### src/rtl/apb_master_ctrl.sv
// apb_master_ctrl: APB master sequencer with 3-slave address decode, bounded Pready wait
// and a single-cycle response strobe. Rev 1.0
`default_nettype none

module apb_master_ctrl #(
  parameter int unsigned TIMEOUT = 16
) (
  input  logic        Hclk,
  input  logic        Hreset,
  input  logic        req_valid,
  output logic        req_ready,
  input  logic        req_write,
  input  logic [31:0] req_addr,
  input  logic [31:0] req_wdata,
  output logic        rsp_valid,
  output logic [31:0] rsp_rdata,
  output logic        rsp_err,
  output logic        busy,
  output logic [2:0]  Pselx,
  output logic        Penable,
  output logic        Pwrite,
  output logic [31:0] Paddr,
  output logic [31:0] Pwdata,
  input  logic [31:0] Prdata,
  input  logic        Pready,
  input  logic        Pslverr
);

  typedef enum logic [1:0] {
    IDLE   = 2'd0,
    SETUP  = 2'd1,
    ACCESS = 2'd2,
    DERR   = 2'd3
  } state_t;

  localparam logic [7:0] c_LAST_WAIT = 8'(TIMEOUT - 1);

  state_t      r_state;
  logic [7:0]  r_cnt;
  logic [2:0]  r_pselx;
  logic        r_penable;
  logic        r_pwrite;
  logic [31:0] r_paddr;
  logic [31:0] r_pwdata;
  logic        r_rsp_valid;
  logic        r_rsp_err;
  logic [31:0] r_rsp_rdata;
  logic        r_busy;

  logic [2:0]  w_sel;
  logic        w_timeout_hit;
  logic        w_done;
  logic        w_accept;

  // Each slave owns a 64 MB window starting at 0x8000_0000.
  always_comb begin
    w_sel = 3'b000;
    case (req_addr[31:26])
      6'b100000: w_sel = 3'b001;
      6'b100001: w_sel = 3'b010;
      6'b100010: w_sel = 3'b100;
      default:   w_sel = 3'b000;
    endcase
  end

  assign w_timeout_hit = (r_state == ACCESS) && !Pready && (r_cnt == c_LAST_WAIT);
  assign w_done        = (r_state == ACCESS) && (Pready || w_timeout_hit);
  assign req_ready     = !Hreset && ((r_state == IDLE) || w_done);
  assign w_accept      = req_valid && req_ready;

  always_ff @(posedge Hclk) begin
    if (Hreset) begin
      r_state     <= IDLE;
      r_cnt       <= 8'd0;
      r_pselx     <= 3'b000;
      r_penable   <= 1'b0;
      r_pwrite    <= 1'b0;
      r_paddr     <= 32'd0;
      r_pwdata    <= 32'd0;
      r_rsp_valid <= 1'b0;
      r_rsp_err   <= 1'b0;
      r_rsp_rdata <= 32'd0;
      r_busy      <= 1'b0;
    end else begin
      r_rsp_valid <= 1'b0;
      r_rsp_err   <= 1'b0;
      r_rsp_rdata <= 32'd0;
      case (r_state)
        SETUP: begin
          r_penable <= 1'b1;
          r_state   <= ACCESS;
        end
        ACCESS: begin
          if (w_done) begin
            r_rsp_valid <= 1'b1;
            r_rsp_err   <= w_timeout_hit ? 1'b1 : Pslverr;
            r_rsp_rdata <= (Pready && !r_pwrite && !Pslverr) ? Prdata : 32'd0;
          end else begin
            r_cnt <= r_cnt + 8'd1;
          end
        end
        DERR: begin
          r_rsp_valid <= 1'b1;
          r_rsp_err   <= 1'b1;
          r_state     <= IDLE;
          r_busy      <= 1'b0;
        end
        default: ;
      endcase

      // Leaving ACCESS and idling share the accept path so back-to-back needs no bubble.
      if ((r_state == IDLE) || w_done) begin
        r_penable <= 1'b0;
        if (w_accept && (w_sel != 3'b000)) begin
          r_pselx  <= w_sel;
          r_pwrite <= req_write;
          r_paddr  <= req_addr;
          r_pwdata <= req_wdata;
          r_cnt    <= 8'd0;
          r_state  <= SETUP;
          r_busy   <= 1'b1;
        end else if (w_accept) begin
          r_pselx <= 3'b000;
          r_state <= DERR;
          r_busy  <= 1'b1;
        end else begin
          r_pselx <= 3'b000;
          r_state <= IDLE;
          r_busy  <= 1'b0;
        end
      end
    end
  end

  assign Pselx     = r_pselx;
  assign Penable   = r_penable;
  assign Pwrite    = r_pwrite;
  assign Paddr     = r_paddr;
  assign Pwdata    = r_pwdata;
  assign rsp_valid = r_rsp_valid;
  assign rsp_err   = r_rsp_err;
  assign rsp_rdata = r_rsp_rdata;
  assign busy      = r_busy;

endmodule

`default_nettype wire

### config.mk
export PLATFORM = asap7
export DESIGN_NAME = apb_master_ctrl
export DESIGN_NICKNAME = d
export VERILOG_FILES = /design/src/rtl/apb_master_ctrl.sv
export SDC_FILE = /design/constraint.sdc
export NUM_CORES = 1
export LEC_CHECK = 0
export BUFFER_PORTS_ARGS = -buffer_cell BUFx2_ASAP7_75t_R
export CELL_PAD_IN_SITES_DETAIL_PLACEMENT = 1
export CELL_PAD_IN_SITES_GLOBAL_PLACEMENT = 2
export CORE_MARGIN = 1.2
export CORE_UTILIZATION = 30
export CORNER = TC
export CTS_CLUSTER_SIZE = 28
export DETAILED_ROUTE_END_ITERATION = 8
export PLACE_DENSITY = 0.83
export RECOVER_POWER = 50
export SLEW_MARGIN = 0
export SYNTH_ARGS = -nofsm -noshare
export SYNTH_HDL_FRONTEND = slang
export SYNTH_SLANG_ARGS = --single-unit
### constraint.sdc
# times in ps, capacitances in fF
create_clock -name Hclk -period 380 [get_ports Hclk]
set_input_delay 114 -clock Hclk [delete_from_list [all_inputs] [get_ports Hclk]]
set_output_delay 114 -clock Hclk [all_outputs]
set_load 0.5 [all_outputs]
==> impl_metrics.csv, run 1 <==
group,metric,value,unit
clock_network,cts_buffer_depth,2,
worst_setup_path,crit_family,"simple AND/OR/NAND/NOR gates",
outcome,status,"completed",
pwr,p_int,0.673,mW
worst_setup_path,crit_fanout,6,
logic_synthesis,syn_area,67.0,um^2
logic_synthesis,yosys.area.top_type,"DFFHQNx1",
pwr,p_sw,0.192,mW
pwr,p_total,0.865,mW
routing,vias_per_cell,6.50,
layout,n_antenna_cell,0,
sta,tightest_slew,136,ps
logic_synthesis,synth.distinct_cells,24,
clock_network,clk_latency,82,ps
worst_setup_path,worstPathCellList,"AND4x1, AO31x2, AND3x1, BUFx3",
clock_network,clock-sinks,114,
placement,io_buffers,206,
routing,drt_wl_total,1870,um
placement,dp_slack,29.3,ps
logic_synthesis,ys_seq_area_share,49.6,%
sta,setup_slack,7.67,ps
clock_network,cts_inserted_buffers,17,
die,top_level_ports,207,
sta,finClkSkew,4.40,ps
routing,dr.first_iter.drc_count,105,
worst_setup_path,worstSetupStartpoint,"r_cnt[4]",
die,start_util,30.8,%
logic_synthesis,async_flop_share,0,%
worst_setup_path,path_class,"flop to primary output",
worst_setup_path,arrival,258,ps
routing,wl_m4,208,um
worst_setup_path,crit_end,"req_ready",
logic_synthesis,ys_top_cells_by_count,"120 x INVx1, 114 x DFFHQNx1, 64 x OR4x1",
sta,grt_setup_unrepaired,"true",
logic_synthesis,synth_top_area_share,49.6,%
global_route,grt_pass1_wl,2850,um
layout,synthToLayoutAreaGrowth,33.4,%
die,coreArea,217,um^2
worst_setup_path,timing.rr.start,"r_cnt[0]",
sta,setup_viol,0,
placement,hpwl,1400,um
clock_network,tritoncts,"done",
hold_path,hold_class,"input pin to flop",
routing,drt.antenna.violating_nets,0,
global_route,grt.total_usage,7.46,%
layout,fin_util,41.1,%
worst_setup_path,crit_buf_inv,1,
clock_network,clk_pin_slew,15,ps
routing,vias,5436,
clock_network,hold_buffers,0,
layout,regArea,33.3,um^2
pwr,combPwrFrac,6.4,%
clock_network,cts-root-buf,"BUFx4",
die,die-area,301,um^2
layout,instances_no_fill,836,
global_route,grt_max_degree,55,
global_route,grt_overflow,0,
sta,finalCritPeriodShare,98.0,%
die,die_w,17.3,um
placement,gp_congestion,0.546,
global_route,grt_pass1_vias,5547,
sta,fmax,2690,MHz
sta,relSlewSlack,57.4,%
clock_network,htree_levels,4,
worst_setup_path,reg2reg_slack,44,ps
worst_setup_path,r2r_cells,6,
logic_synthesis,synthCells,509,
routing,m3_length,815,um
logic_synthesis,syn_avg_cell_area,0.132,um^2
layout,nets,817,
pwr,power_density,9670,mW/mm^2
run,max_cap_viol_count,0,
logic_synthesis,synth_ff_type,"DFFHQNx1",
sta,finalCriticalPeriod,372,ps
worst_setup_path,crit_path_start_kind,"flop",
placement,placed_cells,796,
routing,wl_m2,705,um
logic_synthesis,synth.most_common_cell,"INVx1",
logic_synthesis,synth_seq_cells,114,
logic_synthesis,synth_nets,611,
worst_setup_path,cp_slowest_cell,"DFFHQNx2",
logic_synthesis,synth_area_leaders,"DFFHQNx1 50%, OA211x2 10%, OR4x1 9.7%",
pwr,p_seq_share,42.2,%
sta,maxSlewViolCount,0,
worst_setup_path,worstPathRequired,266,ps
worst_setup_path,cp_num_cells,4,
worst_setup_path,reg2reg_to,"Paddr[26]",
worst_setup_path,slowest_delay,58,ps
die,dieHeight,17.3,um
pwr,leakage,90.8,nW
sta,hold_viol,0,
die,rows,54,
pwr,clkPwrFrac,51.4,%
pwr,ir_drop,3.25,mV
layout,drive_above_1_share,51.9,%
layout,fillers,1391,
pwr,p_sw_share,22.2,%
logic_synthesis,ys_warn_count,1,
layout,multiInputGateArea,24.8,um^2
worst_setup_path,worst_setup_path_end_kind,"primary output",
routing,wl_per_cell,2.24,um
routing,drt_first_pass_iters,4,
routing,drc,0,
==> cell families (layout without fill, tap and decap cells) <==
kind of cell / after synthesis / in the layout / share of synthesized area [%]
flip-flops: 114 / 114 / 49.6
AO/OA/AOI/OAI: 83 / 83 / 15.7
buffers and inverters: 162 / 381 / 13.5
AND/OR/NAND/NOR: 150 / 150 / 21.2
==> layout make-up <==
class / count / area share [%]
Clock inverter: 8 / 0.783
Inverter: 120 / 5.87
Multi-Input combinational cell: 233 / 27.8
Clock buffer: 24 / 5.59
Tap cell: 108 / 3.52
Sequential cell: 114 / 37.2
Timing Repair Buffer: 229 / 19.3
==> metal layers <==
metal / up-vias / part of all wire [%] / GRT usage (%)
M1: 2116 / - / -
M2: 2863 / 38 / 15.1
M3: 341 / 44 / 13.6
M4: 116 / 11 / 4.10
M5: 0 / 7.7 / 4.17
M6: 0 / 0 / 0
M7: - / 0 / 0
==> per-stage QoR <==
step	TNS, ps	area [um^2]	hold WS, ps
after detailed placement	0	83.0	52.5
after floorplan	0	67.0	50.4
final	0	89.4	51.1
after global routing	-2.18	89.4	45.5
after global placement	0	83.0	51.9
after CTS	0	89.3	48.7
==> power by group through the flow <==
stage / sequential, mW / clock [mW] / combinational (mW)
floorplan: 0.376 / 0 / 0.0290
global placement: 0.376 / 0 / 0.0535
detailed placement: 0.376 / 0 / 0.0544
CTS: 0.365 / 0.450 / 0.0558
global route: 0.364 / 0.463 / 0.0584
finish: 0.364 / 0.445 / 0.0556
==> flip-flops by register name, indices dropped and copies added, names as in the netlist <==
signal / flops
Paddr: 32
Penable: 1
Pselx: 3
Pwdata: 32
Pwrite: 1
busy: 1
r_cnt: 8
r_state: 2
rsp_err: 1
rsp_rdata: 32
rsp_valid: 1
==> layout by cell type, fill, tap and decap left out, types with 3 or more instances in the layout <==
cell type,instances
AND2x2,39
AND3x1,13
AND4x1,4
AO21x1,5
AO31x2,7
BUFx10,18
BUFx2,209
BUFx3,16
BUFx4f,3
BUFx6f,4
DFFHQNx1,113
INVx1,120
INVx3,5
NAND2x1,5
NOR2x1,7
OA211x2,60
OA21x2,5
OR3x1,11
OR4x1,64
==> what timing repair did <==
item | in CTS | in global routing
pin swaps | 1 | 1
setup buffers | 6 | 2
gates resized for setup | 2 | 1
endpoints found under the setup margin | 1 | 1
==> how the worst min path moves through the flow <==
| stage | from | to | slack (ps) | depth (start not counted) |
|---|---|---|---|---|
| global placement | Pselx[0] | Pselx[0] | 52 | 1 |
| CTS | Prdata[2] | rsp_rdata[2] | 49 | 2 |
| global route | Prdata[11] | rsp_rdata[11] | 46 | 2 |
| finish | Prdata[2] | rsp_rdata[2] | 51 | 2 |
| detailed placement | Pselx[0] | Pselx[0] | 52 | 1 |
| floorplan | Pselx[0] | Pselx[0] | 50 | 1 |
Power figures use the tool's default switching activity.
==> run 2: changes to the inputs <==
ABC_AREA = 1   (was not set)
CORE_UTILIZATION = 32   (was 30)
PLACE_DENSITY = 0.84   (was 0.83)
==> impl_metrics.csv, run 2 <==
group,metric,value,unit
outcome,status,"completed",
die,die_w,17.8,um
placement,dpl-instance-area,94.0,um^2
routing,vias_per_cell,6.01,
placement,placed_cells,859,
layout,synthToLayoutAreaGrowth,32.4,%
pwr,power_density,8820,mW/mm^2
logic_synthesis,synth_area_leaders,"DFFHQNx1 44%, NAND3x1 13%, OAI21x1 10%",
global_route,grt_overflow,0,
pwr,ir_drop,2.72,mV
die,coreArea,232,um^2
clock_network,clk_latency,81,ps
worst_setup_path,path_class,"flop to primary output",
clock_network,cts-root-buf,"BUFx4",
clock_network,clock-sinks,114,
logic_synthesis,synth_nets,664,
logic_synthesis,syn_area,76.1,um^2
layout,design_area,101,um^2
die,top_level_ports,207,
die,rows,56,
worst_setup_path,worstPathRequired,266,ps
global_route,grt.total_usage,7.41,%
clock_network,clk_pin_slew,15,ps
clock_network,hold_buffers,0,
logic_synthesis,synth_top_area_share,43.7,%
layout,n_antenna_cell,0,
pwr,leakage,97.9,nW
placement,gp_congestion,0.521,
routing,wl_per_cell,2.12,um
worst_setup_path,worst_setup_path_end_kind,"primary output",
hold_path,hold_class,"input pin to flop",
sta,tightest_slew,208,ps
logic_synthesis,yosys.area.top_type,"DFFHQNx1",
run,max_cap_viol_count,0,
die,die-area,318,um^2
layout,layout_commonest_cell,"BUFx2",
global_route,grt_pass1_wl,3030,um
sta,setup_viol,0,
routing,drt_wl_total,1920,um
placement,io_buffers,206,
logic_synthesis,synthCells,562,
logic_synthesis,synth.distinct_cells,28,
sta,grt_setup_unrepaired,"false",
sta,finalCriticalPeriod,366,ps
die,dieHeight,17.8,um
sta,maxSlewViolCount,0,
clock_network,htree_levels,4,
layout,layout_common_cells,"211 x BUFx2, 123 x INVx1, 114 x DFFHQNx1",
worst_setup_path,crit_path_start_kind,"flop",
sta,finClkSkew,4.74,ps
clock_network,tritoncts,"done",
sta,finalCritPeriodShare,96.2,%
logic_synthesis,synth_seq_cells,114,
logic_synthesis,ys_warn_count,1,
worst_setup_path,arrival,252,ps
logic_synthesis,synth_ff_type,"DFFHQNx1",
logic_synthesis,async_flop_share,0,%
logic_synthesis,ys_top_cells_by_count,"124 x INVx1, 114 x DFFHQNx1, 68 x OAI21x1",
placement,hpwl,1490,um
routing,dr.first_iter.drc_count,44,
logic_synthesis,synth.most_common_cell,"INVx1",
sta,setup_tns,0,ps
clock_network,cts_inserted_buffers,17,
sta,hold_viol,0,
die,start_util,32.8,%
clock_network,cts_buffer_depth,2,
layout,instances_no_fill,904,
routing,drt.antenna.violating_nets,0,
global_route,grt_pass1_vias,5621,
routing,drt_first_pass_iters,3,
worst_setup_path,crit_fanout,2,
routing,vias,5430,
sta,relSlewSlack,34.9,%
sta,fmax,2730,MHz
layout,drive_above_1_share,39.6,%
routing,drc,0,
logic_synthesis,ys_seq_area_share,43.7,%
layout,nets,881,
logic_synthesis,syn_avg_cell_area,0.135,um^2
global_route,grt_max_degree,50,
## run 2: cell count changes after synthesis, moves of 10 or more
cell and change:
OA211x2 -59, OR3x1 -10, OAI21x1 +67, OR4x1 -63
NAND3x1 +62, AOI21x1 +66
## run 2: worst max-delay path: stages, from the launching register on
cell and delay [ps]:
DFFHQNx1 58, NOR2x1 19, NAND2x1 19, OAI21x1 14, OAI21x1 22, NOR2x2 17, BUFx2 21
## run 2: repair_timing
| action | in CTS | in global routing |
|---|---|---|
| setup endpoints to repair | 1 | 1 |
| hold endpoints to repair | 0 | 0 |
| cloned | 0 | 0 |
| setup buffers | 10 | 3 |
| gates resized for setup | 0 | 1 |
| pin swaps | 3 | 5 |
## run 2: report_power, final
group	internal [mW]	switching (mW)
clock	0.291	0.164
combinational	0.0284	0.0425
sequential	0.362	0.00171
total	0.681	0.208
## run 2: layout make-up
class / count / area [um^2]
fillers: 1472 / 131
multi-input cells: 287 / 34.4
clock buffers: 25 / 5.16
well taps: 112 / 3.27
flip-flops and latches: 114 / 33.2
clock inverters: 7 / 0.656
inverters: 124 / 5.45
repair buffers: 235 / 18.6
## run 2: cells by family after synthesis
logic type | synth area share, %
compound gates | 21.6
flops | 43.7
xor+xnor | 1.05
buf+inv | 11.2
simple gates | 22.5
## run 2: worst paths after layout
path / startpoint / endpoint / slack, ps / cells past startpoint
setup reg to reg: r_cnt[2] / Pwdata[27] / 28 / 10
hold / removal: req_addr[27] / Pselx[0] / 46 / 2
hold reg to reg: Pselx[0] / Pselx[0] / 53 / 1
setup / recovery: r_cnt[2] / req_ready / 14 / 6
## run 2: per-layer routing
layer	up-vias	track usage, %	wire, um
M1	2196	-	-
M2	2848	15.9	774
M3	287	14.8	904
M4	97	2.85	147
M5	2	2.65	91
M6	0	0	0
M7	-	0	0
## run 2: stage by stage
stage                     utilization, %  hold WS (ps)  worst slack, ps  total power [mW]
after floorplan                        -          50.7             45.5             0.414
after global placement              40.5          52.5             22.0             0.445
after detailed placement            40.5          53.1             19.8             0.446
after CTS                           43.4          43.3           0.0203             0.897
after global routing                43.5          42.9             1.36             0.910
final                               43.5          46.0             14.3             0.889
==> run 3: changes to the inputs <==
CORE_ASPECT_RATIO = 1.75   (was not set)
==> impl_metrics.csv, run 3 (synthesis gave the netlist of run 2 again) <==
group,metric,value,unit
outcome,status,"completed",
layout,layout_common_cells,"204 x BUFx2, 123 x INVx1, 114 x DFFHQNx1",
die,start_util,32.4,%
hold_path,hold_class,"input pin to flop",
routing,vias_per_cell,5.80,
sta,grt_setup_unrepaired,"true",
clock_network,tritoncts,"done",
worst_setup_path,cp_slowest_cell,"DFFHQNx1",
layout,layout_commonest_cell,"BUFx2",
die,dieHeight,22.8,um
sta,tightest_slew,229,ps
layout,synthToLayoutAreaGrowth,34.1,%
worst_setup_path,crit_fanout,3,
die,rows,75,
sta,maxSlewViolCount,0,
layout,fin_util,43.4,%
clock_network,cts_inserted_buffers,17,
placement,hpwl,1550,um
layout,design_area,102,um^2
routing,drt_wl_total,1980,um
placement,gp_congestion,0.571,
pwr,power_density,8490,mW/mm^2
worst_setup_path,crit_family,"flip-flops",
global_route,grt_pass1_vias,5735,
placement,io_buffers,206,
pwr,leakage,97.7,nW
layout,nets,887,
routing,dr.first_iter.drc_count,40,
die,top_level_ports,207,
layout,fillers,1528,
sta,relSlewSlack,28.4,%
pwr,p_total,0.866,mW
placement,placed_cells,902,
worst_setup_path,slowest_delay,57,ps
clock_network,clock-sinks,114,
worst_setup_path,crit_buf_inv,1,
sta,finalCritPeriodShare,97.1,%
worst_setup_path,arrival,255,ps
layout,drive_above_1_share,40.2,%
layout,n_antenna_cell,0,
clock_network,clk_pin_slew,15,ps
sta,fmax,2710,MHz
clock_network,cts_buffer_depth,2,
routing,drt_first_pass_iters,2,
routing,drc,0,
run,max_cap_viol_count,0,
worst_setup_path,crit_path_start_kind,"flop",
worst_setup_path,path_class,"flop to primary output",
die,coreArea,235,um^2
die,die_w,14.1,um
sta,hold_viol,0,
sta,setup_viol,0,
worst_setup_path,cp_common_cell,"OAI21x1",
clock_network,cts-root-buf,"BUFx4",
clock_network,clk_latency,83,ps
sta,finClkSkew,4.60,ps
global_route,grt_max_degree,64,
pwr,ir_drop,3.06,mV
routing,vias,5503,
routing,wl_per_cell,2.09,um
worst_setup_path,worstPathRequired,266,ps
layout,instances_no_fill,948,
global_route,grt_pass1_wl,3030,um
sta,finalCriticalPeriod,369,ps
worst_setup_path,worst_setup_path_end_kind,"primary output",
placement,dpl-instance-area,95.1,um^2
worst_setup_path,worstPathCellList,"NOR2x1, NAND2x1, OAI21x1, OAI21x1, NOR2x2, BUFx3",
die,die-area,321,um^2
routing,drt.antenna.violating_nets,0,
clock_network,htree_levels,4,
global_route,grt.total_usage,7.60,%
global_route,grt_overflow,0,
run 3: cell types whose count changed in the layout (fill, tap and decap cells not counted), moves of 2 or more:
cell,before,now
INVx5,2,7
BUFx6f,5,9
BUFx2,211,204
BUFx3,17,26
BUFx10,20,18
BUFx24,4,2
INVx6,2,0
run 3: cell type report:
class                   instances  area (um^2)  area share [%]
multi-input cells             287         34.5            33.8
flip-flops and latches        114         33.2            32.6
repair buffers                241         18.9            18.5
inverters                     124         5.45            5.34
well taps                     150         4.37            4.29
clock buffers                  20         4.36            4.27
clock inverters                12         1.33            1.30
run 3: what timing repair did:
item | 4_1_cts | 5_1_grt
setup buffers | 10 | 4
resized for setup | 1 | 1
pin swaps | 6 | 5
hold buffers | 0 | 0
endpoints found under the setup margin | 1 | 1
hold endpoints to repair | 0 | 0
run 3: path summary, 6_finish.rpt:
path | slack, ps | cells after the start | from | to
worst max-delay path | 11 | 6 | r_cnt[2] | req_ready
worst min-delay path | 44 | 2 | req_addr[27] | Pselx[0]
worst max register to register | 61 | 11 | r_cnt[2] | Paddr[27]
worst min register to register | 54 | 1 | Pselx[2] | Pselx[2]
run 3: report_power, final:
group	internal, mW	switching, mW
Clock	0.258	0.173
Sequential	0.362	0.00172
Combinational	0.0288	0.0432
Total	0.648	0.218
run 3: stage by stage:
stage               setup slack [ps]  TNS, ps  hold WS (ps)
global route                   -2.11    -2.11          37.8
floorplan                       45.5        0          50.7
global placement                22.4        0          52.9
finish                          10.8        0          43.8
CTS                           -0.925   -0.925          39.8
detailed placement              18.4        0          52.8
run 3: per-layer routing:
metal  up-vias  wire length, um  GRT usage, %
M7           -                0             0
M6           0                0             0
M5           0              135          4.13
M4         113              169          3.26
M3         295              998          16.0
M2        2887              676          13.8
M1        2208                -             -
